--- config.mk ---
export PLATFORM = ihp-sg13g2
export DESIGN_NAME = fft_stage_sequencer
export DESIGN_NICKNAME = d
export VERILOG_FILES = /design/src/rtl/fft_pkg.sv /design/src/rtl/addr_delay_line.sv /design/src/rtl/fft_stage_sequencer.sv
export SDC_FILE = /design/constraint.sdc
export NUM_CORES = 1
export LEC_CHECK = 0
export BUFFER_PORTS_ARGS = -buffer_cell sg13g2_buf_2
export CAP_MARGIN = 0
export CORE_MARGIN = 25
export CORE_UTILIZATION = 52
export CTS_CLUSTER_SIZE = 4
export DETAILED_ROUTE_END_ITERATION = 6
export PLACE_DENSITY_LB_ADDON = 0.1
export SKIP_LAST_GASP = 1
export SYNTH_ARGS = -nofsm -noshare
export SYNTH_HDL_FRONTEND = slang
export SYNTH_SLANG_ARGS = --single-unit
--- constraint.sdc ---
create_clock -name clk -period 1.1 [get_ports clk]
set_clock_uncertainty 0.15 [all_clocks]
set_input_delay 0 -clock clk [delete_from_list [all_inputs] [get_ports clk]]
set_output_delay 0 -clock clk [all_outputs]
set_load 0.01 [all_outputs]
--- src/rtl/fft_pkg.sv ---
// fft_pkg: shared FSM state type and size constants for the FFT stage sequencer.
package fft_pkg;

   typedef enum logic [1:0] {S_IDLE, S_READ, S_DRAIN, S_DONE} state_t;

   localparam int FFT_N        = 8;
   localparam int FFT_LOG2N    = $clog2(FFT_N);
   localparam int FFT_HALF_N   = FFT_N / 2;
   localparam int FFT_TW_WIDTH = FFT_LOG2N - 1;
   localparam int DRAIN_EXTRA  = 2;

   // Drain spans the butterfly pipe plus RAM read and feeder register stages.
   function automatic int drain_len(input int lat);
      return lat + DRAIN_EXTRA;
   endfunction

endpackage

--- src/rtl/addr_delay_line.sv ---
// addr_delay_line: fixed-depth shift register, DEPTH=0 is a plain wire.
module addr_delay_line #(
   parameter int WIDTH = 1,
   parameter int DEPTH = 1
) (
   input  logic             clk,
   input  logic             rst,
   input  logic [WIDTH-1:0] d,
   output logic [WIDTH-1:0] q
);

   if (DEPTH == 0) begin : g_pass
      assign q = d;
   end else begin : g_sr
      logic [WIDTH-1:0] r_sr [DEPTH];
      always_ff @(posedge clk) begin
         if (rst) begin
            for (int i = 0; i < DEPTH; i++) r_sr[i] <= '0;
         end else begin
            r_sr[0] <= d;
            for (int i = 1; i < DEPTH; i++) r_sr[i] <= r_sr[i-1];
         end
      end
      assign q = r_sr[DEPTH-1];
   end

endmodule

--- src/rtl/fft_stage_sequencer.sv ---
// fft_stage_sequencer: drives RAM reads, feeder, twiddle ROM and write-back for an in-place DIT FFT.
module fft_stage_sequencer import fft_pkg::*; #(
   parameter int N_POINTS   = FFT_N,
   parameter int LOG2N      = $clog2(N_POINTS),
   parameter int BF_LATENCY = 2
) (
   input  logic             clk,
   input  logic             rst,
   input  logic             start,
   output logic             busy,
   output logic             done,
   output logic             rd_en,
   output logic [LOG2N-1:0] rd_addr,
   output logic             feed_en,
   output logic             feed_sel,
   output logic [LOG2N-2:0] tw_addr,
   output logic [LOG2N-1:0] stage,
   output logic             wr_en,
   output logic [LOG2N-1:0] wr_addr0,
   output logic [LOG2N-1:0] wr_addr1
);

   localparam int HALF_N = N_POINTS / 2;
   localparam int BW     = LOG2N - 1;
   localparam int TW     = LOG2N - 1;
   localparam int DL     = drain_len(BF_LATENCY);
   localparam int CW     = $clog2(DL);

   function automatic logic [LOG2N-1:0] addr0(input logic [BW-1:0] bi, input logic [LOG2N-1:0] s);
      logic [LOG2N-1:0] bb;
      logic [LOG2N-1:0] m;
      bb = {1'b0, bi};
      m  = (LOG2N'(1) << s) - LOG2N'(1);
      return ((bb >> s) << (s + LOG2N'(1))) | (bb & m);
   endfunction

   function automatic logic [TW-1:0] twk(input logic [BW-1:0] bi, input logic [LOG2N-1:0] s);
      logic [LOG2N-1:0] j;
      j = {1'b0, bi} & ((LOG2N'(1) << s) - LOG2N'(1));
      return TW'(j << (LOG2N'(LOG2N-1) - s));
   endfunction

   state_t           r_state;
   logic [BW-1:0]    r_b;
   logic             r_phase;
   logic [LOG2N-1:0] r_stage;
   logic [CW-1:0]    r_cnt;
   logic             r_busy;
   logic             r_done;
   logic             r_rd_en;
   logic [LOG2N-1:0] r_rd_addr;
   logic             r_wr_en;
   logic [LOG2N-1:0] r_wa0;
   logic [LOG2N-1:0] r_wa1;
   logic [TW-1:0]    r_tw;

   logic [LOG2N-1:0] w_a0;
   logic [LOG2N-1:0] w_a1;
   logic [TW-1:0]    w_k;
   logic             w_inj;
   logic             w_wv;
   logic [LOG2N-1:0] w_wa0;
   logic [LOG2N-1:0] w_wa1;
   logic             w_kv;
   logic [TW-1:0]    w_kq;

   assign w_a0  = addr0(r_b, r_stage);
   assign w_a1  = w_a0 + (LOG2N'(1) << r_stage);
   assign w_k   = twk(r_b, r_stage);
   assign w_inj = r_rd_en & ~r_phase;

   always_ff @(posedge clk) begin
      if (rst) begin
         r_state   <= S_IDLE;
         r_b       <= '0;
         r_phase   <= 1'b0;
         r_stage   <= '0;
         r_cnt     <= '0;
         r_busy    <= 1'b0;
         r_done    <= 1'b0;
         r_rd_en   <= 1'b0;
         r_rd_addr <= '0;
      end else begin
         case (r_state)
            S_IDLE: if (start) begin
               r_state   <= S_READ;
               r_stage   <= '0;
               r_b       <= '0;
               r_phase   <= 1'b0;
               r_busy    <= 1'b1;
               r_rd_en   <= 1'b1;
               r_rd_addr <= '0;
            end
            S_READ: begin
               r_phase <= ~r_phase;
               if (!r_phase) begin
                  r_rd_addr <= w_a1;
               end else if (r_b == BW'(HALF_N-1)) begin
                  r_state <= S_DRAIN;
                  r_rd_en <= 1'b0;
                  r_cnt   <= '0;
               end else begin
                  r_b       <= r_b + BW'(1);
                  r_rd_addr <= addr0(r_b + BW'(1), r_stage);
               end
            end
            S_DRAIN: begin
               r_cnt <= r_cnt + CW'(1);
               if (r_cnt == CW'(DL-1)) begin
                  if (r_stage == LOG2N'(LOG2N-1)) begin
                     r_state <= S_DONE;
                     r_busy  <= 1'b0;
                     r_done  <= 1'b1;
                  end else begin
                     r_state   <= S_READ;
                     r_stage   <= r_stage + LOG2N'(1);
                     r_b       <= '0;
                     r_rd_en   <= 1'b1;
                     r_rd_addr <= '0;
                  end
               end
            end
            S_DONE: begin
               r_state <= S_IDLE;
               r_done  <= 1'b0;
            end
            default: r_state <= S_IDLE;
         endcase
      end
   end

   // Pair addresses enter on the x0 read; the output register adds the final cycle.
   addr_delay_line #(.WIDTH(1 + 2*LOG2N), .DEPTH(BF_LATENCY + 1)) u_wr_dly (
      .clk (clk),
      .rst (rst),
      .d   ({w_inj, w_a0, w_a1}),
      .q   ({w_wv, w_wa0, w_wa1})
   );

   addr_delay_line #(.WIDTH(2), .DEPTH(1)) u_feed_dly (
      .clk (clk),
      .rst (rst),
      .d   ({r_rd_en, r_phase}),
      .q   ({feed_en, feed_sel})
   );

   addr_delay_line #(.WIDTH(1 + TW), .DEPTH(1)) u_tw_dly (
      .clk (clk),
      .rst (rst),
      .d   ({w_inj, w_k}),
      .q   ({w_kv, w_kq})
   );

   always_ff @(posedge clk) begin
      if (rst) begin
         r_wr_en <= 1'b0;
         r_wa0   <= '0;
         r_wa1   <= '0;
         r_tw    <= '0;
      end else begin
         r_wr_en <= w_wv;
         if (w_wv) begin
            r_wa0 <= w_wa0;
            r_wa1 <= w_wa1;
         end
         if (w_kv) r_tw <= w_kq;
      end
   end

   assign busy     = r_busy;
   assign done     = r_done;
   assign rd_en    = r_rd_en;
   assign rd_addr  = r_rd_addr;
   assign stage    = r_stage;
   assign tw_addr  = r_tw;
   assign wr_en    = r_wr_en;
   assign wr_addr0 = r_wa0;
   assign wr_addr1 = r_wa1;

endmodule

## After elaboration in Yosys (flattened, before gate mapping)

Memories as Yosys holds them, arrays and structs flattened.
Cells that the tools add are included.

| operators by class | value |
|---|---|
| add/subtract/negate cells | 7 |
| $mul | 0 |
| divide/modulo/power cells | 0 |
| $lt $le $gt $ge | 0 |
| eq/ne operators | 14 |
| shift operators | 6 |
| mux-type cells | 48 |
| bitwise gates (word level) | 10 |
| reduce and logical (&&, ||, !) cells | 17 |

Operators by type and width:

| cell | number |
|---|---|
| 2-bit 2-to-1 mux | 13 |
| 3-bit 2-to-1 mux | 8 |
| 7-bit 2-to-1 mux | 3 |
| 1-bit 2-to-1 mux | 15 |
| 2-bit != test, second input constant | 7 |
| 4-bit AND reduction | 3 |
| 6-bit AND reduction | 2 |
| 2-bit by 3-bit AND with 3-bit output | 3 |
| 3-bit one-hot mux with 3 select lines | 1 |
| 2-bit == test, second input constant | 4 |
| 2-bit one-hot mux with 4 select lines | 1 |
| 2-bit nonzero test | 4 |
| 3-bit bitwise OR | 2 |
| 1-bit one-hot mux with 2 select lines | 3 |
| 2-bit one-hot mux with 3 select lines | 1 |
| 3-bit one-hot mux with 2 select lines | 1 |
| 3-bit AND reduction | 2 |
| 3-bit by 3-bit << shifter with 3-bit output | 2 |
| 2-bit by 3-bit right shift with 3-bit output | 2 |
| 5-bit AND reduction | 1 |
| 2-bit by 1-bit adder with 2-bit output, second input constant | 2 |
| 2-bit one-hot mux with 2 select lines | 1 |
| 3-bit by 1-bit adder with 3-bit output, second input constant | 1 |
| 3-bit adder | 1 |
| other kinds (17) | 19 |

| word-level totals | value |
|---|---|
| register bits after elaboration | 25 |
| bits in latches | 0 |
| bits in writable memories | 26 |
| bits in read-only memories | 0 |
| bits of input ports | 3 |
| output and inout port bits | 20 |
| memories | 3 |

Memories:

| name | depth | bits a word | read ports | clocked after memory_dff | wr ports | line | text |
|---|---|---|---|---|---|---|---|
| u_wr_dly.g_sr.r_sr | 3 | 7 | 3 | 0 | 3 | addr_delay_line.sv:15 | `logic [WIDTH-1:0] r_sr [DEPTH];` |
| u_tw_dly.g_sr.r_sr | 1 | 3 | 1 | 0 | 1 | addr_delay_line.sv:15 |  |
| u_feed_dly.g_sr.r_sr | 1 | 2 | 1 | 0 | 1 | addr_delay_line.sv:15 |  |

## Depth between registers and ports, before layout

| logic depth | value |
|---|---|
| depth after elaboration | 7 |
| gate-level depth with buffers | 6 |
| gate-level depth less buffers | 5 |

## Modules after synthesis

A second synthesis with hierarchy kept.

| unflattened totals | value |
|---|---|
| cell total of the unflattened synthesis | 233 |
| area total of the unflattened synthesis | 4271.0 sq um |

By module, submodules not included:

| module | instances | cells an instance | area each (sq um) | seq. area each (sq um) |
|---|---|---|---|---|
| fft_stage_sequencer | 1 | 169 | 2569.1 | 1224.7 |
| addr_delay_line at u_wr_dly | 1 | 52 | 1397.1 | 1028.8 |
| addr_delay_line at u_tw_dly | 1 | 7 | 181.4 | 147.0 |
| addr_delay_line at u_feed_dly | 1 | 5 | 123.4 | 98.0 |

## Worst setup path before layout

OpenSTA, ideal clock, no wires.

| path | value |
|---|---|
| kind | register to register |
| start | register r_stage[1], in the netlist stage[1] |
| end | register r_rd_addr[0], in the netlist rd_addr[0] |
| library setup time | 117 ps |
| arrival | 855 ps |
| slack | -22 ps |
| cell stages (with the launch flop) | 7 |
| period minus slack after synthesis | 1122 ps |
| path through | dfrbpq_1 -> buf_16 -> nand2b_1 -> o21ai_1 -> o21ai_1 -> a21oi_2 -> a21o_1 |

| between the ends | value |
|---|---|
| longest elaborated chain between the ends | 7 |
| elaborated cells between the ends (all ways) | 18 |
| classes of those cells | add/sub (3); eq/ne (2); shift (5); mux (3); bitwise (4); reduce/logical (1) |

Ends and longest elaborated chain:

| element | line | text |
|---|---|---|
| from (decl) | fft_stage_sequencer.sv:46 | `logic [LOG2N-1:0] r_stage;` |
| from (signal assigned) | fft_stage_sequencer.sv:116 | `r_stage <= r_stage + LOG2N'(1);` |
| branches (longest 7 deep; another with 3-bit by 1-bit adder with 3-bit output) | -- |  |
| to (signal assigned) | fft_stage_sequencer.sv:97 | `r_rd_addr <= w_a1;` |
| to (signal assigned) | fft_stage_sequencer.sv:104 | `r_rd_addr <= addr0(r_b + BW'(1), r_stage);` |
| to (decl) | fft_stage_sequencer.sv:51 | `logic [LOG2N-1:0] r_rd_addr;` |

Several ways; the timed one is not identified. The select of a mux whose other input is x is not followed.
A chain may end at the register's enable or synchronous reset.

## Worst setup path after layout

| path | value |
|---|---|
| start | register r_stage[1], in the netlist stage[1] |
| end | register r_b[1] |

| between the ends | value |
|---|---|
| longest elaborated chain between the ends | 3 |

Ends and longest elaborated chain:

| element | line | text |
|---|---|---|
| 3-bit by 2-bit == test with 1-bit output | fft_stage_sequencer.sv:110 | `if (r_stage == LOG2N'(LOG2N-1)) begin` |
| 2-bit != test (no source line) | -- |  |
| 6-bit AND reduction (no source line) | -- |  |
| to (signal assigned) | fft_stage_sequencer.sv:103 | `r_b <= r_b + BW'(1);` |
| to (decl) | fft_stage_sequencer.sv:44 | `logic [BW-1:0] r_b;` |

No other way between the ends.

==> summary.txt <==
Status
  • Status: complete, but fails checks
  • Failing checks: negative setup slack

STA
  • # setup viols final: 1
  • Setup TNS: -5.25 ps
  • Period utilisation layout: 100%
  • Post-route minimum period: 1110 ps
  • Fin. max-slew vios: 0
  • Max-slew headroom: 92.1%
  • Max-fanout violation count: 0
  • Final hold violations: 0
  • Setup ws final: -5.25 ps
  • FMAX: 905 MHz
  • RSZ-0062 raised after global routing: yes
  • Slew @ Worst Pin: 197 ps

Floorplan
  • Core area: 7640 um^2
  • Die Area: 19200 um^2
  • Initial Utilization: 53.4%
  • Row cnt: 23
  • Die Wd: roughly 140 um
  • Die height: 139 um
  • I/O pins: 23
  • N_taps: 0

Worst setup path
  • Cell chain of the critical path: nand2b_1 > o21ai_1 > buf_1 > nor2_2 > nor4_2
  • Worst path slowest cell: dfrbpq_2
  • Kind of end point of the critical path: flop
  • Reg2reg end: r_b[1]
  • Required @ worst endpoint: 1040 ps
  • R2R setup slack: -5 ps
  • Delay of the slowest critical-path stage: 240 ps
  • Startpoint type of the worst setup path: flop
  • Critical Path AT: 1050 ps
  • WS Path Type: flop to flop
  • Worst R2R Start: stage[1]
  • Buf/Inv on CP: 1
  • Worst-path fanout max: 8
  • Worst path depth: 5
  • Delay-heaviest family, CP: simple AND/OR/NAND/NOR gates
  • FF-to-FF path depth: 5

Routing
  • Routed wire length on Metal4: about 180 um
  • Wire length on Metal2: 3480 um
  • Highest routed layer: Metal4
  • Via-to-Cell Ratio: 4.98
  • ANT nets after route: 0
  • WL/cell: approximately 18 um
  • DRC marker count from the first detailed-route iteration: 133
  • DRT Wirelength: 6040 um
  • DRC violations left: 0
  • DRT Pass-1 Iters: 4
  • Metal3 wire length: 2380 um
  • Detailed-route via count: 1647

Yosys
  • Syn Area/Cell: roughly 19 um^2
  • Sequential share of the synthesized area: 60.1%
  • Cell variety after synth: 30
  • Mapped Area: 4080 um^2
  • Syn Inst Count: 213
  • Dominant cells by area after synthesis: dfrbpq_1, a21oi_1, buf_8
  • Synth area leader: dfrbpq_1
  • Area share of the largest cell type after synthesis: about three fifths
  • Yosys warning total: 2
  • Main synth FF type: dfrbpq_1
  • Yosys reg bits: 50

Global routing
  • GRT Util Overall: 4.44%
  • First-pass GRT wire length: 9780 um
  • Vias in the first global route: 1654
  • Initial antenna violation count: 0
  • Total gr overflow: 0
  • Largest net degree at the start of global routing: 9

Layout
  • Area Growth Syn to Fin: 22.6%
  • Diodes inserted: 0
  • Commonest cells after routing, fill and taps aside: tiehi, dfrbpq_1, buf_1
  • Fin area: 5000 um^2
  • Most common cell after layout, fill and taps aside: tiehi
  • Final #Nets: 330
  • Ratio of cells with drive above 1 in the final layout: 17.2%

Placement
  • Placed cell areas: 4700 um^2
  • GPL Wtd Cong: 0.489
  • I/O Buffers: 22
  • HPWL after DPL: 4600 um

Clock network
  • Reg clk slew, reported paths: 50 ps
  • H-tree level count: 3
  • Skew-Pair Late Insertion Delay: 230 ps
  • CTS tree: done
  • Clk root buf: buf_4
  • Largest buffer count on any clock path: 2
  • Number of CTS-inserted buffers: 9
  • Num Clock Sinks: 50

Min path
  • Hold path start: u_wr_dly.g_sr.r_sr[0][2]
  • Min-Delay Path Class: flop to flop
  • Worst hold path endpoint: u_wr_dly.g_sr.r_sr[0][9]
  • Hold-critical path depth: 1

Flow run
  • Max Cap Viol: 0

Power
  • Tot Pwr: 3410 uW
  • Power Density: around 680 nW/um^2
  • Max IR drop VDD: 0.00421 V
  • Leak: roughly 0.19 uW
worst register-to-register path, stage by stage, from the launching register on:
cell and delay, ps:
dfrbpq_2 240, nand2b_1 80, o21ai_1 170, buf_1 140, nor2_2 60, nor4_2 140
state kept, by name (all words and copies together), names as in the netlist, 2 cells and up:
name,count
u_wr_dly.g_sr.r_sr,21
r_state,2
r_b,2
u_tw_dly.g_sr.r_sr,2
stage,3
rd_addr,3
r_cnt,2
wr_addr1,3
wr_addr0,3
tw_addr,2
u_feed_dly.g_sr.r_sr,2
cells in the mapped netlist (5+ instances only):
cell type / n
a21o_1: 5
nand2b_1: 14
nor2_1: 21
o21ai_1: 10
nor2b_1: 18
dfrbpq_1: 50
nand2_1: 18
buf_1: 6
nor3_1: 8
a21oi_1: 19
buf_8: 7
inv_1: 6
where the power goes:
part	total [uW]	switching, uW	internal [uW]
logic	176	105	70.9
registers	2520	17.5	2500
clock network	712	394	318
logic make-up (layout without fill, tap and decap cells):
group	Yosys count	in the layout	share of synthesized area (%)
AND/OR/NAND/NOR	96	96	20.2
multiplexers	2	2	0.890
XOR/XNOR	2	2	0.712
flip-flops	50	50	60.1
buffers and inverters	22	91	7.92
AO/OA/AOI/OAI	40	40	10.1
other	1	50	0.178
final cells by class:
cell class | instances | area (um^2)
Fill cell | 395 | 2640
Clock inverter | 6 | 32.7
Clock buffer | 9 | 131
Sequential cell | 50 | 2460
Inverter | 8 | 68.9
Multi-Input combinational cell | 140 | 1340
Timing Repair Buffer | 68 | 602
Tie cell | 50 | 363
what timing repair did:
item | CTS | global route
endpoints found under the setup margin | 4 | 15
gates resized for setup | 1 | 15
endpoints found under the hold margin | 24 | 0
setup buffers | 0 | 6
hold buffers | 2 | 0
pin swaps | 1 | 8
gates cloned | 0 | 0
routing by layer:
metal   up-vias  GRT usage [%]
Metal2      685           11.9
Metal4        0              0
Metal3       34           6.47
Metal1      928              -
Metal5        -              0
metrics by stage:
stage | instances | util [%] | setup WS, ps | hold slack, ps
final | 331 | 65.5 | -5.25 | 111
after global routing | 331 | 65.5 | -62.0 | 124
after CTS | 325 | 64.1 | 6.17 | 115
after detailed placement | 308 | 61.5 | -2.00 | 25.5
after global placement | 308 | 61.5 | 18.8 | 21.2
after floorplan | 262 | - | -1.37 | -0.112
worst max path at each step:
stage	slack (ps)	start	end
3_3_place_gp	20	stage[0]	r_b[1]
4_1_cts	6	r_cnt[1]	rd_en
3_5_place_dp	-2	r_state[0]	r_state[0]
5_1_grt	-60	stage[1]	r_b[1]
2_1_floorplan	-1	stage[0]	rd_addr[0]
6_report	-5	stage[1]	r_b[1]
No activity file was read; power rests on OpenSTA's default activity.
